[src/rtl/cla_divider_16bit.sv]
// Purpose : 16-bit unsigned restoring divider, one quotient bit per cycle via a 17-bit CLA trial subtract.
// Latency : 16 cycles start-to-done for a nonzero divisor, 1 cycle for a zero divisor; one op in flight.
// Backpr. : none; start is only honoured in IDLE/DONE and is silently ignored while busy.
//
// Ports:
//   clk, rst              - single clock, asynchronous active-high reset
//   start                 - request, accepted in IDLE or DONE
//   dividend, divisor     - operands, captured on the accepting edge
//   busy                  - high while iterating
//   done                  - one-cycle pulse when results become valid
//   quotient, remainder   - results, held until the next completed operation
//   div_by_zero           - set with results when the captured divisor was 0
module cla_divider_16bit (
    input  logic        clk,
    input  logic        rst,
    input  logic        start,
    input  logic [15:0] dividend,
    input  logic [15:0] divisor,
    output logic        busy,
    output logic        done,
    output logic [15:0] quotient,
    output logic [15:0] remainder,
    output logic        div_by_zero
);

    typedef enum logic [1:0] {
        ST_IDLE = 2'd0,
        ST_RUN  = 2'd1,
        ST_DONE = 2'd2
    } state_t;

    state_t      state;
    state_t      state_nxt;

    logic [15:0] q_reg;      // dividend shifting out, quotient bits shifting in
    logic [15:0] d_reg;      // captured divisor
    // The held partial remainder is always < divisor, so its bit 16 is
    // always zero between iterations; only the shifted trial operand needs
    // the full 17 bits.
    logic [15:0] r_reg;
    logic [3:0]  cnt;

    logic        accept;
    logic        last_iter;
    logic        busy_nxt;
    logic        done_nxt;

    // ------------------------------------------------------------------
    // 17-bit trial subtraction: R_shifted + ~{0,D} + 1 through a two-level
    // carry-lookahead adder (4 groups of 4 bits plus a top bit).
    // ------------------------------------------------------------------
    logic [16:0] trial_a;
    logic [16:0] trial_b;
    logic [16:0] prop;
    logic [16:0] gen;
    logic [16:0] carry;      // carry into each bit position
    logic [3:0]  grp_g;
    logic [3:0]  grp_p;
    logic [4:0]  grp_c;      // carry into each group, grp_c[4] into bit 16
    logic [15:0] trial_sum;
    logic        trial_cout; // 1 = no borrow, R_shifted >= D
    logic [15:0] r_next;
    logic [15:0] q_next;

    // Carries into bits 1..3 of a 4-bit group, fully expanded.
    function automatic logic [2:0] cla4_inner(input logic [3:0] p,
                                              input logic [3:0] g,
                                              input logic       c0);
        logic c1, c2, c3;
        c1 = g[0] | (p[0] & c0);
        c2 = g[1] | (p[1] & g[0]) | (p[1] & p[0] & c0);
        c3 = g[2] | (p[2] & g[1]) | (p[2] & p[1] & g[0])
                  | (p[2] & p[1] & p[0] & c0);
        return {c3, c2, c1};
    endfunction

    function automatic logic grp_gen(input logic [3:0] p, input logic [3:0] g);
        return g[3] | (p[3] & g[2]) | (p[3] & p[2] & g[1])
                    | (p[3] & p[2] & p[1] & g[0]);
    endfunction

    always_comb begin
        trial_a = {r_reg, q_reg[15]};
        trial_b = ~{1'b0, d_reg};
        prop    = trial_a ^ trial_b;
        gen     = trial_a & trial_b;

        grp_g = '0;
        grp_p = '0;
        for (int k = 0; k < 4; k++) begin
            grp_g[k] = grp_gen(prop[4*k +: 4], gen[4*k +: 4]);
            grp_p[k] = &prop[4*k +: 4];
        end

        // Second-level lookahead; carry-in is 1 for the two's complement.
        grp_c[0] = 1'b1;
        grp_c[1] = grp_g[0] | (grp_p[0] & grp_c[0]);
        grp_c[2] = grp_g[1] | (grp_p[1] & grp_g[0])
                            | (grp_p[1] & grp_p[0] & grp_c[0]);
        grp_c[3] = grp_g[2] | (grp_p[2] & grp_g[1])
                            | (grp_p[2] & grp_p[1] & grp_g[0])
                            | (grp_p[2] & grp_p[1] & grp_p[0] & grp_c[0]);
        grp_c[4] = grp_g[3] | (grp_p[3] & grp_g[2])
                            | (grp_p[3] & grp_p[2] & grp_g[1])
                            | (grp_p[3] & grp_p[2] & grp_p[1] & grp_g[0])
                            | (grp_p[3] & grp_p[2] & grp_p[1] & grp_p[0] & grp_c[0]);

        carry = '0;
        for (int k = 0; k < 4; k++) begin
            carry[4*k]         = grp_c[k];
            carry[4*k+1 +: 3]  = cla4_inner(prop[4*k +: 4], gen[4*k +: 4], grp_c[k]);
        end
        carry[16] = grp_c[4];

        // Bit 16 of the sum is zero whenever there is no borrow, so only
        // the low 16 bits are formed; bit 16 still feeds the carry-out.
        trial_sum  = prop[15:0] ^ carry[15:0];
        trial_cout = gen[16] | (prop[16] & carry[16]);

        r_next = trial_cout ? trial_sum : trial_a[15:0];
        q_next = {q_reg[14:0], trial_cout};
    end

    assign accept    = start && ((state == ST_IDLE) || (state == ST_DONE));
    assign last_iter = (state == ST_RUN) && (cnt == 4'd15);

    // ------------------------------------------------------------------
    // FSM: state register
    // ------------------------------------------------------------------
    always_ff @(posedge clk or posedge rst) begin
        if (rst) begin
            state <= ST_IDLE;
        end else begin
            state <= state_nxt;
        end
    end

    // ------------------------------------------------------------------
    // FSM: next-state logic
    // ------------------------------------------------------------------
    always_comb begin
        state_nxt = state;
        case (state)
            ST_IDLE, ST_DONE: begin
                if (accept) begin
                    state_nxt = (divisor == 16'd0) ? ST_DONE : ST_RUN;
                end else begin
                    state_nxt = ST_IDLE;
                end
            end
            ST_RUN: begin
                if (last_iter) begin
                    state_nxt = ST_DONE;
                end
            end
            default: state_nxt = ST_IDLE;
        endcase
    end

    // ------------------------------------------------------------------
    // FSM: output decode, registered below so busy/done are glitch-free
    // ------------------------------------------------------------------
    always_comb begin
        busy_nxt = 1'b0;
        done_nxt = 1'b0;
        case (state_nxt)
            ST_RUN:  busy_nxt = 1'b1;
            ST_DONE: done_nxt = 1'b1;
            default: begin
                busy_nxt = 1'b0;
                done_nxt = 1'b0;
            end
        endcase
    end

    always_ff @(posedge clk or posedge rst) begin
        if (rst) begin
            busy <= 1'b0;
            done <= 1'b0;
        end else begin
            busy <= busy_nxt;
            done <= done_nxt;
        end
    end

    // ------------------------------------------------------------------
    // Datapath: operand capture, iteration, result registers
    // ------------------------------------------------------------------
    always_ff @(posedge clk or posedge rst) begin
        if (rst) begin
            q_reg       <= '0;
            d_reg       <= '0;
            r_reg       <= '0;
            cnt         <= '0;
            quotient    <= '0;
            remainder   <= '0;
            div_by_zero <= 1'b0;
        end else if (accept) begin
            q_reg <= dividend;
            d_reg <= divisor;
            r_reg <= '0;
            cnt   <= '0;
            if (divisor == 16'd0) begin
                quotient    <= 16'hFFFF;
                remainder   <= dividend;
                div_by_zero <= 1'b1;
            end else begin
                div_by_zero <= 1'b0;
            end
        end else if (state == ST_RUN) begin
            q_reg <= q_next;
            r_reg <= r_next;
            cnt   <= cnt + 4'd1;
            if (last_iter) begin
                quotient  <= q_next;
                remainder <= r_next;
            end
        end
    end

endmodule

[config.mk]
export PLATFORM = ihp-sg13g2
export DESIGN_NAME = cla_divider_16bit
export DESIGN_NICKNAME = d
export VERILOG_FILES = /design/src/rtl/cla_divider_16bit.sv
export SDC_FILE = /design/constraint.sdc
export NUM_CORES = 1
export LEC_CHECK = 0
export BUFFER_PORTS_ARGS = -buffer_cell sg13g2_buf_2
export CAP_MARGIN = 20
export CORE_ASPECT_RATIO = 1.75
export CORE_UTILIZATION = 50
export CTS_CLUSTER_SIZE = 5
export DETAILED_ROUTE_END_ITERATION = 12
export PLACE_DENSITY = 0.73
export SYNTH_ARGS = -nofsm -noshare
export SYNTH_HDL_FRONTEND = slang
export SYNTH_SLANG_ARGS = --single-unit
[constraint.sdc]
create_clock -name clk -period 5.64 [get_ports clk]
set_clock_uncertainty 0.05 [all_clocks]
set_input_delay 1.41 -clock clk [delete_from_list [all_inputs] [get_ports clk]]
set_output_delay 1.41 -clock clk [all_outputs]
set_load 0.05 [all_outputs]
==> results of run 1 <==
==> area by class of cell <==
type | instances | share of cell area
Inverter | 34 | 0.0188
Multi-Input combinational cell | 357 | 0.368
Timing Repair Buffer | 116 | 0.0983
Sequential cell | 87 | 0.433
Clock buffer | 17 | 0.0762
Clock inverter | 9 | 0.00498
==> power by group through the flow <==
stage / clock, W / sequential, W / combinational (W)
3_3_place_gp: 0 / 0.00142 / 0.00124
2_1_floorplan: 0 / 0.00155 / 0.000869
4_1_cts: 0.000627 / 0.00143 / 0.00128
5_1_grt: 0.000649 / 0.00145 / 0.00141
3_5_place_dp: 0 / 0.00143 / 0.00128
6_report: 0.000620 / 0.00143 / 0.00128
==> cell families (layout without fill, tap and decap cells) <==
kind of cell | count (synthesis) | in the layout | share of synthesized area
mux | 15 | 15 | 0.0324
flops | 87 | 87 | 0.507
compound gates | 134 | 134 | 0.156
xor+xnor | 29 | 29 | 0.0501
simple gates | 179 | 179 | 0.192
buf+inv | 71 | 176 | 0.0622
==> critical path: stages <==
cell and delay, ns:
buf_2 0.07, nor4_1 0.19, nand4_1 0.22, nor2_1 0.33
nor2_1 0.20, inv_1 0.14, buf_1 0.20, and3_1 0.16
nor3_1 0.04, a21oi_1 0.07
==> metal layers <==
layer   vias to the layer above  wire length [µm]  track usage
Metal1                     2048                 -            -
Metal2                     1800              9840        0.252
Metal3                      112              6170        0.110
Metal4                        0               817      0.00257
Metal5                        -                 0            0
==> synthesized netlist by cell type, drive strengths merged <==
| cell | n | area [µm²] |
|---|---|---|
| a21o | 2 | 25.4 |
| a21oi | 19 | 183 |
| a221oi | 6 | 87.1 |
| a22oi | 25 | 271 |
| and2 | 4 | 36.3 |
| and3 | 4 | 50.8 |
| and4 | 1 | 14.5 |
| buf | 37 | 337 |
| dfrbpq | 87 | 4260 |
| inv | 34 | 185 |
| mux2 | 15 | 272 |
| nand2 | 64 | 464 |
| nand2b | 18 | 163 |
| nand3 | 9 | 81.6 |
| nand3b | 1 | 12.7 |
| nand4 | 6 | 65.3 |
| nor2 | 19 | 138 |
| nor2b | 17 | 158 |
| nor3 | 16 | 181 |
| nor4 | 10 | 131 |
| o21ai | 82 | 744 |
| or2 | 4 | 36.3 |
| or3 | 2 | 25.4 |
| or4 | 4 | 58.1 |
| xnor2 | 25 | 363 |
| xor2 | 4 | 58.1 |
==> stage by stage <==
stage	total power, W	hold slack [ns]
after global placement	0.00266	0.233
after global routing	0.00351	0.259
final	0.00333	0.254
after detailed placement	0.00271	0.244
after floorplan	0.00241	0.221
after CTS	0.00334	0.252
==> final timing paths <==
| path | from | end | cells past startpoint |
|---|---|---|---|
| hold reg to reg | q_reg[2]$_DFFE_PP0P_ | q_reg[2]$_DFFE_PP0P_ | 2 |
| min in group asynchronous | rst | q_reg[11]$_DFFE_PP0P_ | 2 |
| max in group asynchronous | rst | q_reg[4]$_DFFE_PP0P_ | 6 |
| setup reg to reg | d_reg[3]$_DFFE_PP0P_ | r_reg[6]$_DFFE_PP0P_ | 11 |
| hold / removal | q_reg[2]$_DFFE_PP0P_ | q_reg[2]$_DFFE_PP0P_ | 2 |
| setup / recovery | divisor[3] | remainder[9]$_DFFE_PP0P_ | 10 |
==> results.yml, run 1 <==
run_status:
  status: "finished with violations"
  violations: "fanout limit"
logic_synthesis:
  yosys_warnings: 1
  syn-mean-instance-area_um2: 16.3
  synth.distinct_cells: 33
  ys_seq_elements: 87
  synth_seq_area_share: 0.507
  synth.net_count: 550
  synth_cells: 515
  netlist_area_mm2: 0.00841
final_layout:
  fin_util: 0.593
  drive_above_1_share: 0.155
  regArea_mm2: 0.00426
  nFillCells: 887
  nNetsFinal: 648
  areaGrowthSynthToFinish_pct: 17.0
  postLayoutCellArea_mm2: 0.00983
  final_cell_mix: "dfrbpq_1 (87), o21ai_1 (82), buf_2 (69)"
  final_common_cell: "dfrbpq_1"
  multiInputGateArea_mm2: 0.00362
  final_cells: 620
  diodes: 0
timing:
  slew_headroom: 0.805
  worst_pin_slew_ns: 0.489
  report.final.slew_viol_count: 0
  tns_ns: 0
  finalCriticalPeriod_ns: 2.91
  rsz0062_at_grt: "no"
  setup_viol: 0
  fmax_ghz: 0.344
  hold_violations: 0
  post-route-period-util: 0.516
  drv_fanout: 1
  fin_ws_ns: 2.73
power:
  power_frac_seq: 0.429
  p_switching_w: 0.00114
  sw_frac_of_total: 0.342
  pwr-share-comb: 0.385
  power.internal_w: 0.00219
  ir_drop_mv: 3.00
  clkPwrFrac: 0.186
  p_leak_nw: 483
  power_density_mw_per_mm2: 338
die:
  num_rows: 45
  dieArea_mm2: 0.0275
  io_pins: 70
  die_h_um: 207
  nWellTaps: 0
  core_mm2: 0.0166
  initial_utilization: 0.507
  die_x_um: 133
clocking:
  cts.htree.levels: 4
  clkSinkCount: 87
  clk_latency_ns: 0.29
  cts_hold_buf: 0
  path_clk_slew_ns: 0.03
  cts_buffers: 17
  clockBufferDepth: 2
  postCtsResizedCells: 0
  root_buffer: "buf_8"
  cts_setup_buffers: 0
  cts_tree: "done"
critical_path:
  r2r_setup_slack_ns: 3.36
  cp-end-kind: "register"
  cp_max_fo: 8
  crit_path_start_kind: "input port"
  criticalPathCategory: "in2reg"
  crit_arrival_ns: 3.03
  cp_data_required_time_ns: 5.76
detailed_routing:
  drt-initial-drc-count: 291
  drtPass1Iterations: 5
  wl_um: 16800
  routed_via_density: 6.39
  drc: 0
  wl_per_cell_um: 27.1
  vias: 3960
  drtAntennaViolNets: 0
global_route:
  grt_usage: 0.0866
  grt_overflow: 0
  grt_max_degree: 17
  antenna_found_initial: 0
  grt_pass1_vias: 3855
  grt_pass1_wl_um: 26300
placement:
  dp_slack_ns: 2.40
  io_buffers: 69
  place_area_mm2: 0.00904
  place_hpwl_um: 13600
  dpl.cell_count: 594
  gp_congestion: 0.492
min_path:
  hold_class: "reg2reg"
flow_run:
  drv_cap: 0
Note: power is estimated with default switching activity, not from simulation.
==> run 2: changes to the inputs <==
==> constraint.sdc (replaced) <==
create_clock -name clk -period 2.9 [get_ports clk]
set_clock_uncertainty 0.05 [all_clocks]
set_input_delay 0.725 -clock clk [delete_from_list [all_inputs] [get_ports clk]]
set_output_delay 0.725 -clock clk [all_outputs]
set_load 0.05 [all_outputs]
==> results.yml, run 2 (synthesis results as in run 1) <==
run_status:
  status: "finished with violations"
  violations: "fanout limit"
timing:
  setup_viol: 0
  slew_headroom: 0.855
  rsz0062_at_grt: "no"
  fmax_ghz: 0.478
  post-route-period-util: 0.722
  report.final.slew_viol_count: 0
  finalCriticalPeriod_ns: 2.09
  tns_ns: 0
  drv_fanout: 1
  hold_violations: 0
  worst_pin_slew_ns: 0.363
power:
  p_leak_nw: 481
  ir_drop_mv: 5.49
  power_density_mw_per_mm2: 655
critical_path:
  cp_data_required_time_ns: 3.01
  cp_max_fo: 8
  crit_path_start_kind: "register"
  cp_cell_sequence: "nor2b_2, a221oi_1, a221oi_1, or2_1, a21oi_2, nor3_2, buf_1, buf_1, nor3_1, xnor2_1, o21ai_1"
  slowest_stage: "a221oi_1"
  crit_family: "simple AND/OR/NAND/NOR gates"
  max_stage_delay_ns: 0.26
  crit_arrival_ns: 2.20
  cp-end-kind: "register"
  r2r_setup_slack_ns: 0.81
  criticalPathCategory: "reg2reg"
  crit_buf_inv: 2
die:
  die_h_um: 207
  dieArea_mm2: 0.0275
  io_pins: 70
  die_x_um: 133
  core_mm2: 0.0166
  initial_utilization: 0.507
  num_rows: 45
  nWellTaps: 0
clocking:
  cts.htree.levels: 4
  cts_setup_buffers: 0
  cts_tree: "done"
  cts_hold_buf: 0
  clkSinkCount: 87
  root_buffer: "buf_8"
  postCtsResizedCells: 0
  cts_buffers: 17
  clk_latency_ns: 0.30
  clockBufferDepth: 2
  path_clk_slew_ns: 0.03
final_layout:
  final_common_cell: "dfrbpq_1"
  postLayoutCellArea_mm2: 0.00985
  drive_above_1_share: 0.158
  final_cell_mix: "dfrbpq_1 (87), o21ai_1 (82), buf_2 (71)"
  areaGrowthSynthToFinish_pct: 17.2
  nNetsFinal: 650
  diodes: 0
global_route:
  grt_max_degree: 17
  grt_overflow: 0
  antenna_found_initial: 0
  grt_pass1_wl_um: 26300
  grt_usage: 0.0863
  grt_pass1_vias: 3902
detailed_routing:
  wl_um: 16600
  wl_metal2_um: 9740
  wl_per_cell_um: 26.7
  vias: 3956
  wl_metal4_um: 745
  drtAntennaViolNets: 0
  drtPass1Iterations: 4
  routed_via_density: 6.36
  drc: 0
  wl_metal3_um: 6140
  drt-initial-drc-count: 242
flow_run:
  drv_cap: 0
placement:
  place_area_mm2: 0.00905
  gp_congestion: 0.491
  place_hpwl_um: 13300
  io_buffers: 69
min_path:
  hold_class: "reg2reg"
-- run 2: cell types whose count changed in the layout (fill, tap and decap cells not counted) --
cell,previous run,this run
buf_2,69,71
-- run 2: cell type report --
| cell class | count | area (µm²) |
|---|---|---|
| clock inverter | 9 | 49.0 |
| sequential | 87 | 4260 |
| clock buffer | 17 | 749 |
| multi-input combinational | 357 | 3620 |
| fill | 884 | 6720 |
| inverter | 34 | 185 |
| timing repair buffer | 118 | 985 |
-- run 2: final timing paths --
kind / from / depth (start not counted) / end
setup / recovery: q_reg[15]$_DFFE_PP0P_ / 11 / remainder[6]$_DFFE_PP0P_
hold / removal: remainder[15]$_DFFE_PP0P_ / 2 / remainder[15]$_DFFE_PP0P_
setup reg to reg: q_reg[15]$_DFFE_PP0P_ / 11 / remainder[6]$_DFFE_PP0P_
hold reg to reg: remainder[15]$_DFFE_PP0P_ / 2 / remainder[15]$_DFFE_PP0P_
max in group asynchronous: rst / 5 / remainder[1]$_DFFE_PP0P_
min in group asynchronous: rst / 2 / q_reg[11]$_DFFE_PP0P_
-- run 2: worst register-to-register path: stages (launching register included) --
cell and delay, ns:
dfrbpq_1 0.22, nor2b_2 0.12, a221oi_1 0.12, a221oi_1 0.26, or2_1 0.16, a21oi_2 0.10, nor3_2 0.25, buf_1 0.15
buf_1 0.18, nor3_1 0.09, xnor2_1 0.14, o21ai_1 0.11
-- run 2: per-layer routing --
| layer | part of all wire | track usage |
|---|---|---|
| Metal5 | 0 | 0 |
| Metal3 | 0.37 | 0.109 |
| Metal4 | 0.045 | 0.00343 |
| Metal2 | 0.59 | 0.251 |
-- run 2: power breakdown --
group	switching (W)	internal [W]	total [W]
sequential	0.000321	0.00245	0.00277
combinational	0.00150	0.000974	0.00247
clock	0.000376	0.000834	0.00121
-- run 2: stage by stage --
stage / power [W] / util / hold WS, ns / worst slack [ns] / std cells
detailed placement: 0.00525 / 0.546 / 0.233 / 0.541 / 596
global placement: 0.00516 / 0.546 / 0.227 / 0.585 / 596
CTS: 0.00647 / 0.594 / 0.242 / 0.796 / 622
finish: 0.00645 / 0.594 / 0.238 / 0.806 / 622
floorplan: 0.00470 / - / 0.221 / 0.412 / 515
global route: 0.00681 / 0.594 / 0.253 / 0.562 / 622
==> run 3: changes to the inputs <==
==> constraint.sdc (replaced) <==
create_clock -name clk -period 2 [get_ports clk]
set_clock_uncertainty 0.05 [all_clocks]
set_input_delay 0.5 -clock clk [delete_from_list [all_inputs] [get_ports clk]]
set_output_delay 0.5 -clock clk [all_outputs]
set_load 0.05 [all_outputs]
==> results.yml, run 3 (synthesis results as in run 1) <==
run_status:
  status: "finished with violations"
  violations: "fanout limit"
critical_path:
  crit_path_start_kind: "register"
  cp_cell_sequence: "nand2b_1, nand3_1, nand4_1, or2_1, a21oi_2, a21oi_2, buf_1, nor4_2, nand4_1, nand4_1"
  slowest_stage: "nand4_1"
  r2r_setup_slack_ns: 0.15
  max_stage_delay_ns: 0.24
  reg2reg_depth: 10
  crit_arrival_ns: 1.99
  cp_max_fo: 5
  cp-end-kind: "register"
  reg2reg_to: "remainder[13]$_DFFE_PP0P_"
  reg2reg_from: "r_reg[4]$_DFFE_PP0P_"
  criticalPathCategory: "reg2reg"
  crit_family: "simple AND/OR/NAND/NOR gates"
  cp_common_cell: "nand4_1"
  cp_data_required_time_ns: 2.13
  crit_buf_inv: 1
clocking:
  path_clk_slew_ns: 0.03
  root_buffer: "buf_8"
  cts_buffers: 17
  cts_setup_buffers: 0
  clk_latency_ns: 0.31
  clkSinkCount: 87
  clockBufferDepth: 2
  cts.htree.levels: 4
  cts_tree: "done"
timing:
  fmax_ghz: 0.540
  drv_fanout: 1
  post-route-period-util: 0.925
  finalCriticalPeriod_ns: 1.85
  slew_headroom: 0.846
  worst_pin_slew_ns: 0.387
  setup_viol: 0
  fin_ws_ns: 0.150
  tns_ns: 0
  report.final.slew_viol_count: 0
  rsz0062_at_grt: "no"
  hold_violations: 0
power:
  power_density_mw_per_mm2: 947
  ir_drop_mv: 9.57
  power_frac_seq: 0.423
  p_leak_nw: 476
  sw_frac_of_total: 0.344
  pwr-share-comb: 0.392
  clkPwrFrac: 0.185
  p_switching_w: 0.00325
  power.internal_w: 0.00622
detailed_routing:
  wl_metal4_um: 975
  drtPass1Iterations: 4
  drt-initial-drc-count: 281
  drc: 0
  vias: 4059
  wl_metal3_um: 6200
  routed_via_density: 6.35
  wl_per_cell_um: 27.1
  wl_um: 17300
  drtAntennaViolNets: 0
  wl_metal2_um: 10100
final_layout:
  diodes: 0
  areaGrowthSynthToFinish_pct: 18.9
  nNetsFinal: 667
  final_common_cell: "dfrbpq_1"
  nFillCells: 882
  drive_above_1_share: 0.160
  final_cell_mix: "dfrbpq_1 (87), o21ai_1 (82), buf_2 (73)"
die:
  core_mm2: 0.0166
  die_h_um: 207
  dieArea_mm2: 0.0275
  nWellTaps: 0
  num_rows: 45
  io_pins: 70
  die_x_um: 133
  initial_utilization: 0.507
min_path:
  hold_start: "remainder[15]$_DFFE_PP0P_"
  min_to: "remainder[15]$_DFFE_PP0P_"
  worstHoldPathCells: 2
  hold_class: "reg2reg"
global_route:
  grt_pass1_vias: 3969
  grt_usage: 0.0899
  grt_max_degree: 17
  grt_overflow: 0
  antenna_found_initial: 0
  grt_pass1_wl_um: 27000
placement:
  gp_congestion: 0.497
  dp_slack_ns: 0.0566
  io_buffers: 69
  place_hpwl_um: 14100
flow_run:
  drv_cap: 0
run 3: cell types whose count changed in the layout (fill, tap and decap cells not counted):
cell,change
inv_2,+1
inv_1,-1
buf_8,+1
buf_2,+2
buf_1,+14
run 3: worst max-delay path by stage:
stage,from,end,slack [ns],cells after the start
detailed placement,divisor[3],quotient[1]$_DFFE_PP0P_,0.06,9
global placement,divisor[3],quotient[6]$_DFFE_PP0P_,0.11,9
floorplan,divisor[13],remainder[0]$_DFFE_PP0P_,0.33,10
global route,r_reg[1]$_DFFE_PP0P_,remainder[5]$_DFFE_PP0P_,0.01,11
CTS,r_reg[4]$_DFFE_PP0P_,remainder[5]$_DFFE_PP0P_,0.14,10
finish,r_reg[4]$_DFFE_PP0P_,remainder[13]$_DFFE_PP0P_,0.15,10
run 3: what timing repair did:
item / in CTS / in global routing
hold buffers: 0 / 0
endpoints found under the setup margin: 0 / 4
endpoints found under the hold margin: 0 / 0
resized for setup: 0 / 2
run 3: layer usage:
layer | track usage | share of wire | vias up
Metal5 | 0 | 0.0016 | -
Metal4 | 0.00394 | 0.056 | 2
Metal3 | 0.106 | 0.36 | 116
Metal2 | 0.271 | 0.58 | 1851
Metal1 | - | - | 2090
run 3: power groups by stage:
stage | logic, W | clock network (W) | registers [W]
floorplan | 0.00245 | 0 | 0.00435
global placement | 0.00355 | 0 | 0.00400
detailed placement | 0.00368 | 0 | 0.00403
CTS | 0.00369 | 0.00178 | 0.00402
global route | 0.00405 | 0.00185 | 0.00408
finish | 0.00371 | 0.00176 | 0.00400
run 3: worst min-delay path, delay by kind of cell, from the launching register on:
family | cells | cell delay [ns]
AOI/OAI and AO/OA | 1 | 0.04
and+or+nand+nor | 1 | 0.04
DFF | 1 | 0.18
run 3: final cells by class:
cell class	count	area, µm²	share of cell area
clock buffer	17	749	0.0750
multi-input combinational	357	3620	0.362
sequential	87	4260	0.426
inverter	34	187	0.0187
timing repair buffer	135	1130	0.113
clock inverter	9	49.0	0.00490
run 3: per-stage QoR:
step	instance area, µm²	hold WS, ns	total power (W)	util	instances
after CTS	9990	0.249	0.00949	0.603	639
after detailed placement	9200	0.240	0.00771	0.555	613
final	10000	0.245	0.00947	0.603	639
after global placement	9200	0.233	0.00755	0.555	613
after floorplan	8410	0.221	0.00680	-	515
after global routing	10000	0.265	0.00999	0.603	639
